<file path="src/rtl/mem_stage_pkg.sv">
// Shared opcodes, width codes, fault codes, FSM encoding and the writeback
// result record used by the memory stage.
package mem_stage_pkg;

   localparam logic [6:0] OP_LOAD  = 7'b0000011;
   localparam logic [6:0] OP_STORE = 7'b0100011;

   localparam logic [2:0] F3_B  = 3'b000;
   localparam logic [2:0] F3_H  = 3'b001;
   localparam logic [2:0] F3_W  = 3'b010;
   localparam logic [2:0] F3_BU = 3'b100;
   localparam logic [2:0] F3_HU = 3'b101;

   localparam logic [1:0] FAULT_NONE     = 2'b00;
   localparam logic [1:0] FAULT_MISALIGN = 2'b01;
   localparam logic [1:0] FAULT_TIMEOUT  = 2'b10;
   localparam logic [1:0] FAULT_FUNCT3   = 2'b11;

   typedef enum logic {
      ST_IDLE = 1'b0,
      ST_REQ  = 1'b1
   } state_t;

   typedef struct packed {
      logic [4:0]  wd;
      logic        wreg;
      logic [31:0] wdata;
      logic [1:0]  fault;
   } wb_res_t;

endpackage

</file>
<file path="src/rtl/mem_stage_if.sv">
// Data-memory req/ack bus between the memory stage and the data memory.
interface mem_stage_if;
   logic        req;
   logic        we;
   logic [31:0] addr;
   logic [3:0]  be;
   logic [31:0] wdata;
   logic [31:0] rdata;
   logic        ack;

   modport master (output req, we, addr, be, wdata, input rdata, ack);
   modport slave  (input req, we, addr, be, wdata, output rdata, ack);
endinterface

</file>
<file path="src/rtl/mem_stage_lsu_align.sv">
// Combinational lane logic: store byte enables / lane replication, legality
// and alignment checks, and load byte extraction with sign/zero extension.
module mem_stage_lsu_align
   import mem_stage_pkg::*;
(
   input  logic        is_store,
   input  logic [2:0]  funct3,
   input  logic [1:0]  ea_lo,
   input  logic [31:0] sdata,
   output logic [3:0]  be,
   output logic [31:0] wdata,
   output logic        misalign,
   output logic        illegal,
   input  logic [2:0]  ld_funct3,
   input  logic [1:0]  ld_ea_lo,
   input  logic [31:0] rdata,
   output logic [31:0] ld_data
);

   logic [31:0] shifted;

   // Request side: width decode, enables and store lane replication
   always_comb begin
      be       = '0;
      wdata    = sdata;
      misalign = 1'b0;
      illegal  = 1'b1;
      case (funct3)
         F3_B: begin
            illegal = 1'b0;
            be      = 4'b0001 << ea_lo;
            wdata   = {4{sdata[7:0]}};
         end
         F3_H: begin
            illegal  = 1'b0;
            misalign = ea_lo[0];
            be       = ea_lo[1] ? 4'b1100 : 4'b0011;
            wdata    = {2{sdata[15:0]}};
         end
         F3_W: begin
            illegal  = 1'b0;
            misalign = |ea_lo;
            be       = 4'b1111;
         end
         F3_BU, F3_HU: begin
            // unsigned widths exist only for loads
            illegal  = is_store;
            misalign = (funct3 == F3_HU) & ea_lo[0];
         end
         default: ;
      endcase
      if (!is_store) be = '0;
   end

   // Response side: move the addressed lane to bit 0 and extend
   always_comb begin
      shifted = rdata >> {ld_ea_lo, 3'b000};
      case (ld_funct3)
         F3_B:    ld_data = {{24{shifted[7]}}, shifted[7:0]};
         F3_H:    ld_data = {{16{shifted[15]}}, shifted[15:0]};
         F3_W:    ld_data = shifted;
         F3_BU:   ld_data = {24'd0, shifted[7:0]};
         F3_HU:   ld_data = {16'd0, shifted[15:0]};
         default: ld_data = '0;
      endcase
   end

endmodule

</file>
<file path="src/rtl/mem_stage.sv">
// EX/MEM register and load/store unit: one req/ack transfer per memory op,
// a single registered writeback result, and an upstream stall while busy.
module mem_stage
   import mem_stage_pkg::*;
#(
   parameter int TIMEOUT_CYC = 16
) (
   input  logic        clk,
   input  logic        rst_n,
   input  logic        ex_valid_i,
   input  logic [6:0]  ex_opcode_i,
   input  logic [2:0]  ex_funct3_i,
   input  logic [4:0]  ex_wd_i,
   input  logic        ex_wreg_i,
   input  logic [31:0] ex_result_i,
   input  logic [31:0] ex_sdata_i,
   output logic        stall_o,
   mem_stage_if.master dmem,
   output logic        wb_valid_o,
   output logic [4:0]  wb_wd_o,
   output logic        wb_wreg_o,
   output logic [31:0] wb_wdata_o,
   output logic [1:0]  fault_o
);

   localparam int CNT_W = $clog2(TIMEOUT_CYC);

   state_t             state;
   logic [CNT_W-1:0]   cnt;
   logic               pend_load_p1;
   logic [2:0]         pend_f3_p1;
   logic [1:0]         pend_ea_lo_p1;
   logic [4:0]         pend_wd_p1;
   logic               pend_wreg_p1;
   logic               hold_vld_p1;
   wb_res_t            hold_p1;

   logic        is_load, is_store, is_mem, accept, xfer_done, tmo;
   logic        issue, imm_vld, mem_fault, misalign, illegal;
   logic [3:0]  be;
   logic [31:0] wdata, ld_data;
   wb_res_t     imm_res, mem_res, wb_next, hold_next;
   logic        wb_load, hold_vld_next;

   assign is_load   = (ex_opcode_i == OP_LOAD);
   assign is_store  = (ex_opcode_i == OP_STORE);
   assign is_mem    = is_load | is_store;
   assign stall_o   = (state == ST_REQ) & ~dmem.ack;
   assign accept    = ex_valid_i & ~stall_o;
   assign xfer_done = (state == ST_REQ) & dmem.ack;
   assign tmo       = (state == ST_REQ) & ~dmem.ack & (cnt == CNT_W'(TIMEOUT_CYC - 1));
   assign mem_fault = misalign | illegal;
   assign issue     = accept & is_mem & ~mem_fault;
   assign imm_vld   = accept & (~is_mem | mem_fault);

   mem_stage_lsu_align u_align (
      .is_store  (is_store),
      .funct3    (ex_funct3_i),
      .ea_lo     (ex_result_i[1:0]),
      .sdata     (ex_sdata_i),
      .be        (be),
      .wdata     (wdata),
      .misalign  (misalign),
      .illegal   (illegal),
      .ld_funct3 (pend_f3_p1),
      .ld_ea_lo  (pend_ea_lo_p1),
      .rdata     (dmem.rdata),
      .ld_data   (ld_data)
   );

   // Result of an op that completes without a transfer (ALU or faulting mem op)
   always_comb begin
      imm_res.wd = ex_wd_i;
      if (!is_mem) begin
         imm_res.wreg  = ex_wreg_i & (ex_wd_i != 5'd0);
         imm_res.wdata = ex_result_i;
         imm_res.fault = FAULT_NONE;
      end else begin
         imm_res.wreg  = 1'b0;
         imm_res.wdata = '0;
         imm_res.fault = illegal ? FAULT_FUNCT3 : FAULT_MISALIGN;
      end
   end

   // Result of the outstanding transfer, either acked or timed out
   always_comb begin
      mem_res.wd    = pend_wd_p1;
      mem_res.fault = tmo ? FAULT_TIMEOUT : FAULT_NONE;
      mem_res.wreg  = pend_load_p1 & ~tmo & pend_wreg_p1;
      mem_res.wdata = (pend_load_p1 & ~tmo) ? ld_data : '0;
   end

   // Writeback arbitration: a transfer finishing in the same cycle that an
   // immediate op is accepted wins the port; the later op waits one cycle in
   // the hold slot so program order is kept. The hold slot is only occupied
   // while IDLE, so it never coincides with a transfer completion.
   always_comb begin
      wb_load       = 1'b1;
      wb_next       = imm_res;
      hold_vld_next = 1'b0;
      hold_next     = imm_res;
      if (xfer_done | tmo) begin
         wb_next       = mem_res;
         hold_vld_next = imm_vld;
      end else if (hold_vld_p1) begin
         wb_next       = hold_p1;
         hold_vld_next = imm_vld;
      end else if (!imm_vld) begin
         wb_load = 1'b0;
      end
   end

   // Writeback output registers and hold slot
   always_ff @(posedge clk) begin
      if (!rst_n) begin
         wb_valid_o  <= 1'b0;
         wb_wd_o     <= '0;
         wb_wreg_o   <= 1'b0;
         wb_wdata_o  <= '0;
         fault_o     <= FAULT_NONE;
         hold_vld_p1 <= 1'b0;
         hold_p1     <= '0;
      end else begin
         wb_valid_o  <= wb_load;
         hold_vld_p1 <= hold_vld_next;
         hold_p1     <= hold_next;
         if (wb_load) begin
            wb_wd_o    <= wb_next.wd;
            wb_wreg_o  <= wb_next.wreg;
            wb_wdata_o <= wb_next.wdata;
            fault_o    <= wb_next.fault;
         end else begin
            fault_o    <= FAULT_NONE;
         end
      end
   end

   // Transfer FSM, timeout counter and registered bus outputs
   always_ff @(posedge clk) begin
      if (!rst_n) begin
         state         <= ST_IDLE;
         cnt           <= '0;
         dmem.req      <= 1'b0;
         dmem.we       <= 1'b0;
         dmem.addr     <= '0;
         dmem.be       <= '0;
         dmem.wdata    <= '0;
         pend_load_p1  <= 1'b0;
         pend_f3_p1    <= '0;
         pend_ea_lo_p1 <= '0;
         pend_wd_p1    <= '0;
         pend_wreg_p1  <= 1'b0;
      end else if (issue) begin
         state         <= ST_REQ;
         cnt           <= '0;
         dmem.req      <= 1'b1;
         dmem.we       <= is_store;
         dmem.addr     <= {ex_result_i[31:2], 2'b00};
         dmem.be       <= be;
         dmem.wdata    <= wdata;
         pend_load_p1  <= is_load;
         pend_f3_p1    <= ex_funct3_i;
         pend_ea_lo_p1 <= ex_result_i[1:0];
         pend_wd_p1    <= ex_wd_i;
         pend_wreg_p1  <= ex_wreg_i & (ex_wd_i != 5'd0);
      end else if (xfer_done | tmo) begin
         state    <= ST_IDLE;
         dmem.req <= 1'b0;
      end else if (state == ST_REQ) begin
         cnt <= cnt + 1'b1;
      end
   end

endmodule
</file>
<file path="src/flat_wrapper.sv">
// flat-port wrapper written by rule: the top's interface ports become plain ports
module mem_stage_flat import mem_stage_pkg::*;
#(
   parameter int TIMEOUT_CYC = 16
)
  (clk, rst_n, ex_valid_i, ex_opcode_i, ex_funct3_i, ex_wd_i, ex_wreg_i, ex_result_i, ex_sdata_i, stall_o, wb_valid_o, wb_wd_o, wb_wreg_o, wb_wdata_o, fault_o, dmem_req, dmem_we, dmem_addr, dmem_be, dmem_wdata, dmem_rdata, dmem_ack);
  mem_stage_if dmem_i ();
  input  logic clk;
  input  logic rst_n;
  input  logic ex_valid_i;
  input  logic [6:0] ex_opcode_i;
  input  logic [2:0] ex_funct3_i;
  input  logic [4:0] ex_wd_i;
  input  logic ex_wreg_i;
  input  logic [31:0] ex_result_i;
  input  logic [31:0] ex_sdata_i;
  output logic stall_o;
  output logic wb_valid_o;
  output logic [4:0] wb_wd_o;
  output logic wb_wreg_o;
  output logic [31:0] wb_wdata_o;
  output logic [1:0] fault_o;
  output wire logic [$bits(dmem_i.req)-1:0] dmem_req;
  output wire logic [$bits(dmem_i.we)-1:0] dmem_we;
  output wire logic [$bits(dmem_i.addr)-1:0] dmem_addr;
  output wire logic [$bits(dmem_i.be)-1:0] dmem_be;
  output wire logic [$bits(dmem_i.wdata)-1:0] dmem_wdata;
  input wire logic [$bits(dmem_i.rdata)-1:0] dmem_rdata;
  input wire logic [$bits(dmem_i.ack)-1:0] dmem_ack;
  assign dmem_req = dmem_i.req;
  assign dmem_we = dmem_i.we;
  assign dmem_addr = dmem_i.addr;
  assign dmem_be = dmem_i.be;
  assign dmem_wdata = dmem_i.wdata;
  assign dmem_i.rdata = dmem_rdata;
  assign dmem_i.ack = dmem_ack;
  mem_stage #(.TIMEOUT_CYC(TIMEOUT_CYC)) u_core (.clk(clk), .rst_n(rst_n), .ex_valid_i(ex_valid_i), .ex_opcode_i(ex_opcode_i), .ex_funct3_i(ex_funct3_i), .ex_wd_i(ex_wd_i), .ex_wreg_i(ex_wreg_i), .ex_result_i(ex_result_i), .ex_sdata_i(ex_sdata_i), .stall_o(stall_o), .dmem(dmem_i), .wb_valid_o(wb_valid_o), .wb_wd_o(wb_wd_o), .wb_wreg_o(wb_wreg_o), .wb_wdata_o(wb_wdata_o), .fault_o(fault_o));
endmodule
</file>
<file path="config.mk">
export PLATFORM = asap7
export DESIGN_NAME = mem_stage_flat
export DESIGN_NICKNAME = d
export VERILOG_FILES = /design/src/rtl/mem_stage_pkg.sv /design/src/rtl/mem_stage_if.sv /design/src/rtl/mem_stage_lsu_align.sv /design/src/rtl/mem_stage.sv /design/src/flat_wrapper.sv
export SDC_FILE = /design/constraint.sdc
export NUM_CORES = 1
export LEC_CHECK = 0
export BUFFER_PORTS_ARGS = -buffer_cell BUFx2_ASAP7_75t_R
export CAP_MARGIN = 10
export CORE_ASPECT_RATIO = 0.75
export CORE_MARGIN = 1
export CORE_UTILIZATION = 40
export CORNER = BC
export CTS_BUF_LIST = BUFx2_ASAP7_75t_R BUFx4_ASAP7_75t_R BUFx8_ASAP7_75t_R
export CTS_CLUSTER_SIZE = 16
export DETAILED_ROUTE_END_ITERATION = 8
export GPL_TIMING_DRIVEN = 1
export PLACE_DENSITY_LB_ADDON = 0.15
export SYNTH_ARGS = -nofsm -noshare
export SYNTH_HDL_FRONTEND = slang
export SYNTH_SLANG_ARGS = --single-unit
</file>
<file path="constraint.sdc">
# times in ps, capacitances in fF
create_clock -name clk -period 255 [get_ports clk]
set_input_delay 25.5 -clock clk [delete_from_list [all_inputs] [get_ports clk]]
set_output_delay 25.5 -clock clk [all_outputs]
set_load 1 [all_outputs]
</file>
==> results of run 1 <==
==> registers in the layout, summed over array words and instances, names as in the netlist, 2 cells and up <==
| register | cells |
|---|---|
| u_core.pend_wd_p1 | 5 |
| u_core.pend_ea_lo_p1 | 2 |
| u_core.cnt | 4 |
| u_core.dmem.addr | 30 |
| u_core.wb_wd_o | 5 |
| u_core.wb_wdata_o | 32 |
| u_core.dmem.wdata | 32 |
| u_core.dmem.be | 4 |
| u_core.fault_o | 2 |
| u_core.hold_p1 | 40 |
| u_core.pend_f3_p1 | 3 |
==> metal layers <==
layer  global-route usage (%)  vias to the layer above  share of wire (%)
M5                       3.28                        0                4.1
M1                          -                     3915                  -
M7                          0                        -                  0
M6                          0                        0                  0
M4                       3.21                      161                9.5
M2                       27.7                     5530                 43
M3                       19.5                      693                 43
==> report_power, final <==
part | leakage (nW) | internal [mW] | total [mW] | switching, mW
logic | 67.9 | 0.175 | 0.316 | 0.141
registers | 27.0 | 1.01 | 1.02 | 0.0108
clock network | 3.55 | 0.363 | 0.758 | 0.396
==> how the worst max path moves through the flow <==
stage               cells past startpoint                     to      startpoint
global placement                        8   u_core.pend_wd_p1[0]  ex_opcode_i[3]
detailed placement                      8   u_core.pend_wd_p1[0]  ex_opcode_i[3]
CTS                                     7  u_core.wb_wdata_o[30]   u_core.cnt[0]
global route                            7  u_core.wb_wdata_o[29]   u_core.cnt[0]
floorplan                               8  u_core.wb_wdata_o[28]   u_core.cnt[3]
finish                                  7  u_core.wb_wdata_o[30]   u_core.cnt[0]
==> critical path: cells and delay by family (launching register included) <==
kind | cells | cell delay, ps
AOI/OAI and AO/OA | 2 | 49
buffers and inverters | 1 | 16
DFF | 1 | 47
and+or+nand+nor | 4 | 104
==> cell usage in the layout (no fill, tap or decap), drive strengths merged, types with 6 or more instances in the layout <==
master	instances
AND2	61
OAI21	7
BUF	408
OAI22	11
OR3	24
OR2	6
AO22	8
AO21	135
NOR2	32
AO221	8
AND3	57
OA211	107
OA21	40
OR4	20
INV	141
DFFHQN	166
AOI21	9
NAND2	28
==> cell families after synthesis <==
group | Yosys count | synth area share, %
AOI/OAI and AO/OA | 335 | 30.5
and+or+nand+nor | 233 | 17.8
buffers and inverters | 212 | 10.2
DFF | 166 | 41.3
xor gates and xnor gates | 1 | 0.137
other | 1 | 0.0373
==> through the flow <==
stage / hold slack, ps / util (%)
final: 1.36 / 51.5
after global routing: 0.00323 / 51.5
after CTS: 0.130 / 51.4
after detailed placement: 39.9 / 46.5
after global placement: 39.8 / 46.5
after floorplan: 25.0 / -
==> area by class of cell <==
class                           count  area share (%)
Clock buffer                       21            2.30
Clock inverter                     11           0.749
Inverter                          131            3.89
Multi-Input combinational cell    569            38.5
Sequential cell                   166            32.7
Tap cell                          108            2.13
Tie cell                            2          0.0592
Timing Repair Buffer              387            19.7
==> impl_results.md, run 1 <==
- Layout Cells excl Fill: 1395
- Final Cycle Share: 91.4%
- Total track usage: 10.9%
- Share of the yosys chip area belonging to registers: 41.3%
- Count leader, synth: DFFHQNx1
- Synth Warn #: 1
- Clock Path Buffers: 2
- CP Launch Type: register
- Horiz. Die Dim: 21.8 um
- Routed length per placed instance: 2.41 um
- Worst IR Drop VDD: 4100 uV
- Final Slew Violations: 0
- Clock Sinks: 166
- Gpl congestion: 0.578
- Area contributors post-synth: DFFHQNx1 (41%), OA211x2 (11%), AO21x1 (10%)
- Leak: 98.4 nW
- Max incr delay on CP: 47 ps
- Crit path max fanout: 22
- Power Total: 2.09 mW
- Worst setup margin: 21.8 ps
- CTS root buffer: BUFx4
- R2R cell count: 7
- Vias: 10300
- WHS Path Cells: 4
- M2 Wirelength: 1450 um
- Unique masters post-synth: 33
- Pin count of the biggest net entering global routing: 72
- RR Startpoint: u_core.cnt[0]
- DRC: 0
- Buffers on Ports: 225
- Core ar.: 287 sq um
- Clock skew: 4.42 ps
- Crit-path most repeated cell: OR4x1
- Worst path required time: 311 ps
- Rel. slew slack: 58.2%
- Achievable Freq: 4.29 GHz
- Vias in the first global route: 9267
- Endpoint class of the critical path: register
- Final Hold Violating Endpoints: 0
- Setup violations, final: 0
- Global-route wire length before repair: 5020 um
- Ant diodes: 0
- TritonRoute pass-1 iters: 4
- Worst Hold Class: input port to register
- Hold_buf cts: 130
- Synth Flop Type: DFFHQNx1
- Max-cap violations: 0
- Pwr Density: 14200 nW/um^2
- Die Y: 16.8 um
- Full die area: 366 sq um
- Post-synth top area share: 41.3%
- Setup bufs post-CTS: 0
- Reg area: 48.4 sq um
- Crit Path Category: register to register
- RSZ-0062 raised after global routing: false
- TNS Setup: 0 ps
- Worst EP arrival: 289 ps
- Placed cell count: 1231
- Post_cts resized: 0
- Worst R2R End: u_core.wb_wdata_o[30]
- Routed WL: 3360 um
- Ys async rst share: 0%
- Floorplan row count: 54
- Worst Hold Launch: ex_result_i[15]
- Worst-path cell chain: OR4x1 -> AO21x1 -> AND2x4 -> AND2x2 -> BUFx6f -> OR4x1 -> OA211x2
- DRT antenna net count: 0
- Crit-path slowest cell: DFFHQNx1
- WL M4: 320 um
- TritonCTS clock tree: done
- Area delta synth->final: 26.2%
- Vias per cell: 7.38
- # H-tree levels: 4
- Placed Area: 134 sq um
- Worst-Skew Late Latency: 60 ps
- Gate Count Post-Synth: 948
- Layout cell share with drive strength beyond 1: 49.8%
- Total grt overflow: 0
- Area of the multi-input gates: 56.9 sq um
- Synth area leader: DFFHQNx1
- Pre-CTS WS: 25.8 ps
- Slew @ Worst Pin: 134 ps
- Final instance area: 148 sq um
- M3 Routed Length: 1460 um
- Final min period: 233 ps
- Post-DP HPWL: 2290 um
- Status: finished, final reports clean
- Initial core utilization: 40.8%
- Filler Cell Count: 1589
- Synthesized flop and latch total: 166
- Avg Cell Area, Syn: 0.124 sq um
- Num CTS Buffers: 17
- CTS clk-pin slew, worst paths: 16 ps
- Drt initial violations: 221
- # IOs: 228
- Cell Area, Synth: 117 sq um
- Final #Nets: 1390
- FF-to-FF setup slack: 22 ps
- WHS Endpoint: u_core.hold_p1[17]
- Commonest cells post-synth: DFFHQNx1 (166), AO21x1 (135), INVx1 (130), OA211x2 (107), BUFx2 (74)
Note: power is estimated with default switching activity, not from simulation.
==> run 2: changes to the inputs <==
--- a/config.mk
+++ b/config.mk
@@ -18,4 +18,6 @@
 export PLACE_DENSITY_LB_ADDON = 0.15
 export SYNTH_ARGS = -nofsm -noshare
 export SYNTH_HDL_FRONTEND = slang
+export SYNTH_HIERARCHICAL = 1
+export SYNTH_MINIMUM_KEEP_SIZE = 0
 export SYNTH_SLANG_ARGS = --single-unit
==> constraint.sdc (replaced) <==
# times in ps, capacitances in fF
create_clock -name clk -period 240 [get_ports clk]
set_input_delay 24 -clock clk [delete_from_list [all_inputs] [get_ports clk]]
set_output_delay 24 -clock clk [all_outputs]
set_load 5 [all_outputs]
==> run 2 against run 1 <==
Clock power grew 3.8%. Critical path depth up 1. Count of clock-buffer cells in the layout increased by 2.
==> impl_results.md, run 2 <==
- Status: finished, final reports clean (unchanged)
- Clock Sinks: 166 (unchanged)
- # IOs: 228 (unchanged)
- Global-route wire length before repair: 5140 um (was 5020 um)
- M2 Wirelength: 1450 um (about the same)
- Vias in the first global route: 9548 (was 9267)
- TritonCTS clock tree: done (unchanged)
- Placed Area: 143 sq um (was 134 sq um)
- Horiz. Die Dim: 22.3 um (was 21.8 um)
- Commonest cells post-synth: DFFHQNx1 (166), INVx1 (128), OA211x2 (124), BUFx2 (91), OR3x1 (84) (was DFFHQNx1 (166), AO21x1 (135), INVx1 (130), OA211x2 (107), BUFx2 (74))
- CTS clk-pin slew, worst paths: 15 ps (was 16 ps)
- Synth Warn #: 34 (was 1)
- Area contributors post-synth: DFFHQNx1 (39%), OA211x2 (12%), OR3x1 (5.9%) (was DFFHQNx1 (41%), OA211x2 (11%), AO21x1 (10%))
- Area delta synth->final: 24.8% (was 26.2%)
- Layout cell share with drive strength beyond 1: 51.7% (was 49.8%)
- Buffers & Inverters on Critical Path: 3 (was 1)
- Power Total: 2.26 mW (was 2.09 mW)
- Worst setup margin: 16.9 ps (was 21.8 ps)
- CP Launch Point: u_core/pend_ea_lo_p1[1] (was u_core.cnt[0])
- WL M4: 311 um (was 320 um)
- Total grt overflow: 0 (unchanged)
- Pre-CTS WS: -6.91 ps (was 25.8 ps)
- FF-to-FF setup slack: 17 ps (was 22 ps)
- Layout Cells excl Fill: 1432 (was 1395)
- Max-cap violations: 0 (unchanged)
- Commonest non-fill, non-tap cell in the layout: BUFx2 (unchanged)
- Placed cell count: 1297 (was 1231)
- Avg Cell Area, Syn: 0.124 sq um (about the same)
- Worst R2R End: u_core/wb_wdata_o[20] (was u_core.wb_wdata_o[30])
- Count leader, synth: DFFHQNx1 (unchanged)
- Synth Flop Type: DFFHQNx1 (unchanged)
- WHS Endpoint: u_core/hold_p1[24] (was u_core.hold_p1[17])
- Buffers on Ports: 225 (unchanged)
- Routed length per placed instance: 2.35 um (was 2.41 um)
- Die Y: 17.3 um (was 16.8 um)
- Drt initial violations: 253 (was 221)
- Final hold slack: 3.12 ps (was 1.36 ps)
- Crit path max fanout: 24 (was 22)
- Clock skew: 3.72 ps (was 4.42 ps)
- M3 Routed Length: 1460 um (about the same)
- Clock Path Buffers: 2 (unchanged)
- TritonRoute pass-1 iters: 4 (unchanged)
- DRT antenna net count: 0 (unchanged)
- RR Startpoint: u_core/pend_ea_lo_p1[1] (was u_core.cnt[0])
- Routed WL: 3360 um (about the same)
- WHS Path Cells: 4 (unchanged)
- Rel. slew slack: 35.7% (was 58.2%)
- Max reg flops: 40 (unchanged)
- Core ar.: 307 sq um (was 287 sq um)
- Cell Area, Synth: 124 sq um (was 117 sq um)
- Largest Register: u_core/hold_p1 (was u_core.hold_p1)
- CP Launch Type: register (unchanged)
- Crit-path slowest cell: DFFHQNx1 (unchanged)
- Worst-path cell chain: INVx2 -> INVx3 -> AOI21x1 -> AOI211x1 -> BUFx6f -> OR3x2 -> AO221x1 -> OA211x2 (was OR4x1 -> AO21x1 -> AND2x4 -> AND2x2 -> BUFx6f -> OR4x1 -> OA211x2)
- Worst path top cell family by delay: compound AO/OA/AOI/OAI gates (was simple AND/OR/NAND/NOR gates)
- Achievable Freq: 4.48 GHz (was 4.29 GHz)
- Final Slew Violations: 0 (unchanged)
- Unique masters post-synth: 31 (was 33)
- # H-tree levels: 4 (unchanged)
- Worst Hold Launch: ex_result_i[22] (was ex_result_i[15])
- Slew @ Worst Pin: 206 ps (was 134 ps)
- CTS root buffer: BUFx4 (unchanged)
- Vias: 10400 (was 10300)
- Floorplan row count: 56 (was 54)
- Pwr Density: 14600 nW/um^2 (was 14200 nW/um^2)
- Leak: 103 nW (was 98.4 nW)
- Worst IR Drop VDD: 5260 uV (was 4100 uV)
- Setup violations, final: 0 (unchanged)
- Most frequent cells in the layout: BUFx2 (334), DFFHQNx1 (165), INVx1 (127) (was BUFx2 (359), DFFHQNx1 (166), AO21x1 (135))
- Synthesized flop and latch total: 166 (unchanged)
- Worst Hold Class: input port to register (unchanged)
- Final instance area: 155 sq um (was 148 sq um)
- Ant diodes: 0 (unchanged)
- Top flop regs: u_core/hold_p1 x40, u_core/dmem.wdata x32, u_core/wb_wdata_o x32 (was u_core.hold_p1 x40, u_core.dmem.wdata x32, u_core.wb_wdata_o x32)
- Total track usage: 10.4% (was 10.9%)
- Fin util: 50.5% (was 51.5%)
- Num CTS Buffers: 17 (unchanged)
- Pin count of the biggest net entering global routing: 92 (was 72)
- Final min period: 223 ps (was 233 ps)
- Gate Count Post-Synth: 1000 (was 948)
- Max incr delay on CP: 38 ps (was 47 ps)
- Share of the yosys chip area belonging to registers: 39.0% (was 41.3%)
- Ys async rst share: 0% (unchanged)
- Crit Path Category: register to register (unchanged)
- Worst path required time: 297 ps (was 311 ps)
- Worst EP arrival: 280 ps (was 289 ps)
- Final Hold Violating Endpoints: 0 (unchanged)
- R2R cell count: 8 (was 7)
- Synth area leader: DFFHQNx1 (unchanged)
- TNS Setup: 0 ps (unchanged)
- Initial core utilization: 40.4% (was 40.8%)
- Post-DP HPWL: 2360 um (was 2290 um)
- Post-synth top area share: 39.0% (was 41.3%)
- Endpoint class of the critical path: register (unchanged)
- RSZ-0062 raised after global routing: false (unchanged)
- Vias per cell: 7.23 (was 7.38)
- Final #Nets: 1425 (was 1390)
- Final Cycle Share: 93.0% (was 91.4%)
- Full die area: 385 sq um (was 366 sq um)
- DRC: 0 (unchanged)
- Gpl congestion: 0.591 (was 0.578)
- Worst-Skew Late Latency: 59 ps (was 60 ps)
run 2: kinds of logic (layout without fill, tap and decap cells):
group	Yosys count	count (layout)	share of synthesized area, %
AO/OA/AOI/OAI	301	301	28.5
XOR/XNOR	1	1	0.129
buffers and inverters	227	546	10.5
flip-flops	166	166	39.0
other	1	2	0.0352
AND/OR/NAND/NOR	304	304	21.8
run 2: cell type report:
class / instances / area [sq um]
Fill cell: 1697 / 152
Multi-Input combinational cell: 606 / 63.2
Sequential cell: 166 / 48.4
Timing Repair Buffer: 386 / 30.0
Inverter: 130 / 5.74
Clock buffer: 23 / 3.54
Tap cell: 112 / 3.27
Clock inverter: 7 / 0.598
Tie cell: 2 / 0.0875
run 2: how the worst max path moves through the flow:
stage,end,slack (ps),depth (start not counted)
floorplan,u_core/wb_wdata_o[22],-20,10
global placement,u_core/cnt[1],-4,10
detailed placement,u_core/wb_wdata_o[4],-7,10
CTS,u_core/wb_wdata_o[26],8,8
global route,u_core/wb_wdata_o[26],12,8
finish,u_core/wb_wdata_o[20],17,8
run 2: metal layers:
layer / share of wire, % / vias to the layer above / GRT usage (%)
M4: 9.2 / 154 / 3.86
M6: 0 / 2 / 0
M3: 43 / 585 / 18.5
M5: 4.2 / 2 / 3.12
M7: 0 / - / 0
M2: 43 / 5528 / 25.6
M1: - / 4087 / -
run 2: repair_timing:
action | 4_1_cts | 5_1_grt
setup buffers | 0 | 0
hold endpoints to repair | 65 | 1
endpoints found under the setup margin | 0 | 2
gates resized for setup | 0 | 1
hold buffers | 104 | 1
run 2: worst reg2reg max path, stage delays in order, from the launching register on:
cell	delay [ps]
DFFHQNx1	38
INVx2	17
INVx3	18
AOI21x1	23
AOI211x1	23
BUFx6f	23
OR3x2	34
AO221x1	21
OA211x2	25
run 2: power breakdown:
group          switching, mW  leakage [nW]  total, mW  internal [mW]
clock network          0.399          3.43      0.787          0.388
logic                  0.190          72.5      0.384          0.194
registers             0.0121          27.0       1.08           1.07
total                  0.600           103       2.26           1.65
==> run 3: changes to the inputs <==
--- a/config.mk
+++ b/config.mk
@@ -6,7 +6,7 @@
 export NUM_CORES = 1
 export LEC_CHECK = 0
 export BUFFER_PORTS_ARGS = -buffer_cell BUFx2_ASAP7_75t_R
-export CAP_MARGIN = 10
+export CAP_MARGIN = 5
 export CORE_ASPECT_RATIO = 0.75
 export CORE_MARGIN = 1
 export CORE_UTILIZATION = 40
@@ -18,6 +18,4 @@
 export PLACE_DENSITY_LB_ADDON = 0.15
 export SYNTH_ARGS = -nofsm -noshare
 export SYNTH_HDL_FRONTEND = slang
-export SYNTH_HIERARCHICAL = 1
-export SYNTH_MINIMUM_KEEP_SIZE = 0
 export SYNTH_SLANG_ARGS = --single-unit
==> run 3 against run 2 <==
Worst setup slack gained 6.6 ps. Sequential power about the same. Critical endpoint is now u_core.wb_wdata_o[26]. Final cell count decreased by 2.0%. Via count barely moved. Flip-flop and latch count did not move.
==> impl_results.md, run 3 (same netlist as run 1, synthesis figures left out) <==
- Crit Path Category: register to register (unchanged)
- Rel. slew slack: 68.2% (was 35.7%)
- Status: finished, final reports clean (unchanged)
- Worst IR Drop VDD: 6620 uV (was 5260 uV)
- Final instance area: 148 sq um (was 155 sq um)
- Buffers on Ports: 225 (unchanged)
- M3 Routed Length: 1440 um (was 1460 um)
- Fin util: 51.7% (was 50.5%)
- TritonRoute pass-1 iters: 4 (unchanged)
- CP Launch Point: u_core.cnt[1] (was u_core/pend_ea_lo_p1[1])
- Final min period: 216 ps (was 223 ps)
- Max-cap violations: 0 (unchanged)
- WHS Path Cells: 4 (unchanged)
- Crit path max fanout: 18 (was 24)
- Worst Hold Class: input port to register (unchanged)
- Core ar.: 287 sq um (was 307 sq um)
- Slew @ Worst Pin: 102 ps (was 206 ps)
- RSZ-0062 raised after global routing: false (unchanged)
- Achievable Freq: 4.62 GHz (was 4.48 GHz)
- Setup bufs post-CTS: 0 (unchanged)
- Layout Cells excl Fill: 1404 (was 1432)
- Most frequent cells in the layout: BUFx2 (363), DFFHQNx1 (166), AO21x1 (135) (was BUFx2 (334), DFFHQNx1 (165), INVx1 (127))
- Setup violations, final: 0 (unchanged)
- Clock skew: 3.58 ps (was 3.72 ps)
- Routed WL: 3380 um (was 3360 um)
- Final #Nets: 1401 (was 1425)
- Horiz. Die Dim: 21.8 um (was 22.3 um)
- TritonCTS clock tree: done (unchanged)
- Final Hold Violating Endpoints: 0 (unchanged)
- Initial core utilization: 40.8% (was 40.4%)
- DRC: 0 (unchanged)
- Power Total: 2.22 mW (was 2.26 mW)
- Full die area: 366 sq um (was 385 sq um)
- DRT antenna net count: 0 (unchanged)
- Clock Path Buffers: 2 (unchanged)
- CTS root buffer: BUFx4 (unchanged)
- Max reg flops: 40 (unchanged)
- M2 Wirelength: 1480 um (was 1450 um)
- Post-DP HPWL: 2340 um (was 2360 um)
- Clock Sinks: 166 (unchanged)
- Floorplan row count: 54 (was 56)
- CTS clk-pin slew, worst paths: 14 ps (was 15 ps)
- Vias in the first global route: 9427 (was 9548)
- Leak: 99.5 nW (was 103 nW)
- Routed length per placed instance: 2.41 um (was 2.35 um)
- Worst path required time: 297 ps (about the same)
- Final Cycle Share: 90.2% (was 93.0%)
- Area delta synth->final: 26.7% (was 24.8%)
- Worst-Skew Late Latency: 59 ps (about the same)
- Total grt overflow: 0 (unchanged)
- Pin count of the biggest net entering global routing: 55 (was 92)
- Top flop regs: u_core.hold_p1 x40, u_core.dmem.wdata x32, u_core.wb_wdata_o x32 (was u_core/hold_p1 x40, u_core/dmem.wdata x32, u_core/wb_wdata_o x32)
- Global-route wire length before repair: 5100 um (was 5140 um)
- Num CTS Buffers: 17 (unchanged)
- # IOs: 228 (unchanged)
- Endpoint class of the critical path: register (unchanged)
- Largest Register: u_core.hold_p1 (was u_core/hold_p1)
- Die Y: 16.8 um (was 17.3 um)
- Highest signal layer in the routed design: M5
- FF-to-FF setup slack: 24 ps (was 17 ps)
- Post_cts resized: 0 (unchanged)
- Drt initial violations: 238 (was 253)
- Filler Cell Count: 1590 (was 1697)
- Total track usage: 11.1% (was 10.4%)
- Commonest non-fill, non-tap cell in the layout: BUFx2 (unchanged)
- Gpl congestion: 0.575 (was 0.591)
- Final Slew Violations: 0 (unchanged)
- Placed cell count: 1238 (was 1297)
- Worst Hold Launch: ex_result_i[2] (was ex_result_i[22])
- Layout cell share with drive strength beyond 1: 50.2% (was 51.7%)
- CP Launch Type: register (unchanged)
- Pwr Density: 15000 nW/um^2 (was 14600 nW/um^2)
- Placed Area: 134 sq um (was 143 sq um)
- Worst EP arrival: 273 ps (was 280 ps)
- TNS Setup: 0 ps (unchanged)
- Vias per cell: 7.37 (was 7.23)
- Vias: 10400 (about the same)
- Ant diodes: 0 (unchanged)
- # H-tree levels: 4 (unchanged)
- WL M4: 321 um (was 311 um)
- R2R cell count: 8 (unchanged)
- RR Startpoint: u_core.cnt[1] (was u_core/pend_ea_lo_p1[1])
[run 3: changes by cell type in the layout (fill, tap and decap cells not counted), sizes merged, moves of 10 or more]
| cell | delta |
|---|---|
| OR3 | -70 |
| AO21 | +68 |
| AO221 | -24 |
| NOR2 | +24 |
| NAND2 | -23 |
| AND2 | -22 |
| OAI22 | -22 |
| OR4 | +18 |
| OA21 | +17 |
| OA211 | -17 |
| BUF | +10 |
[run 3: area by class of cell]
cell class | instances | area [sq um] | share of cell area [%]
repair buffers | 398 | 30.1 | 20.3
clock inverters | 9 | 0.656 | 0.442
tie cells | 2 | 0.0875 | 0.0589
inverters | 131 | 5.76 | 3.88
well taps | 108 | 3.15 | 2.12
flip-flops and latches | 166 | 48.4 | 32.6
multi-input cells | 569 | 56.9 | 38.3
clock buffers | 21 | 3.40 | 2.29
[run 3: final timing paths]
kind | end
worst max-delay path | u_core.wb_wdata_o[26]
worst min-delay path | u_core.hold_p1[4]
worst max register to register | u_core.wb_wdata_o[26]
worst min register to register | u_core.cnt[2]
[run 3: where the power goes]
part / internal [mW] / switching, mW
registers: 1.07 / 0.0114
logic: 0.188 / 0.180
clock network: 0.377 / 0.393
[run 3: critical path: stages, from the launching register on]
cell,delay [ps]
DFFHQNx1,42
OR4x1,32
BUFx3,17
AOI22x1,12
BUFx6f,21
NOR2x1,11
AO21x1,17
OR4x1,26
OA211x2,26
[run 3: layer usage]
layer	vias to the layer above	track usage, %
M1	3935	-
M5	0	3.19
M3	723	19.3
M4	153	3.65
M2	5541	28.3
M7	-	0
M6	0	0
[run 3: per-stage QoR]
stage	hold slack (ps)	worst slack, ps
6_report	3.69	23.5
5_1_grt	0.143	17.4
4_1_cts	0.224	26.2
3_5_place_dp	38.3	20.2
3_3_place_gp	38.3	22.5
2_1_floorplan	23.5	17.5
[run 3: what timing repair did]
| action | CTS | global route |
|---|---|---|
| endpoints found under the hold margin | 122 | 1 |
| hold buffers | 135 | 1 |
| endpoints found under the setup margin | 0 | 0 |
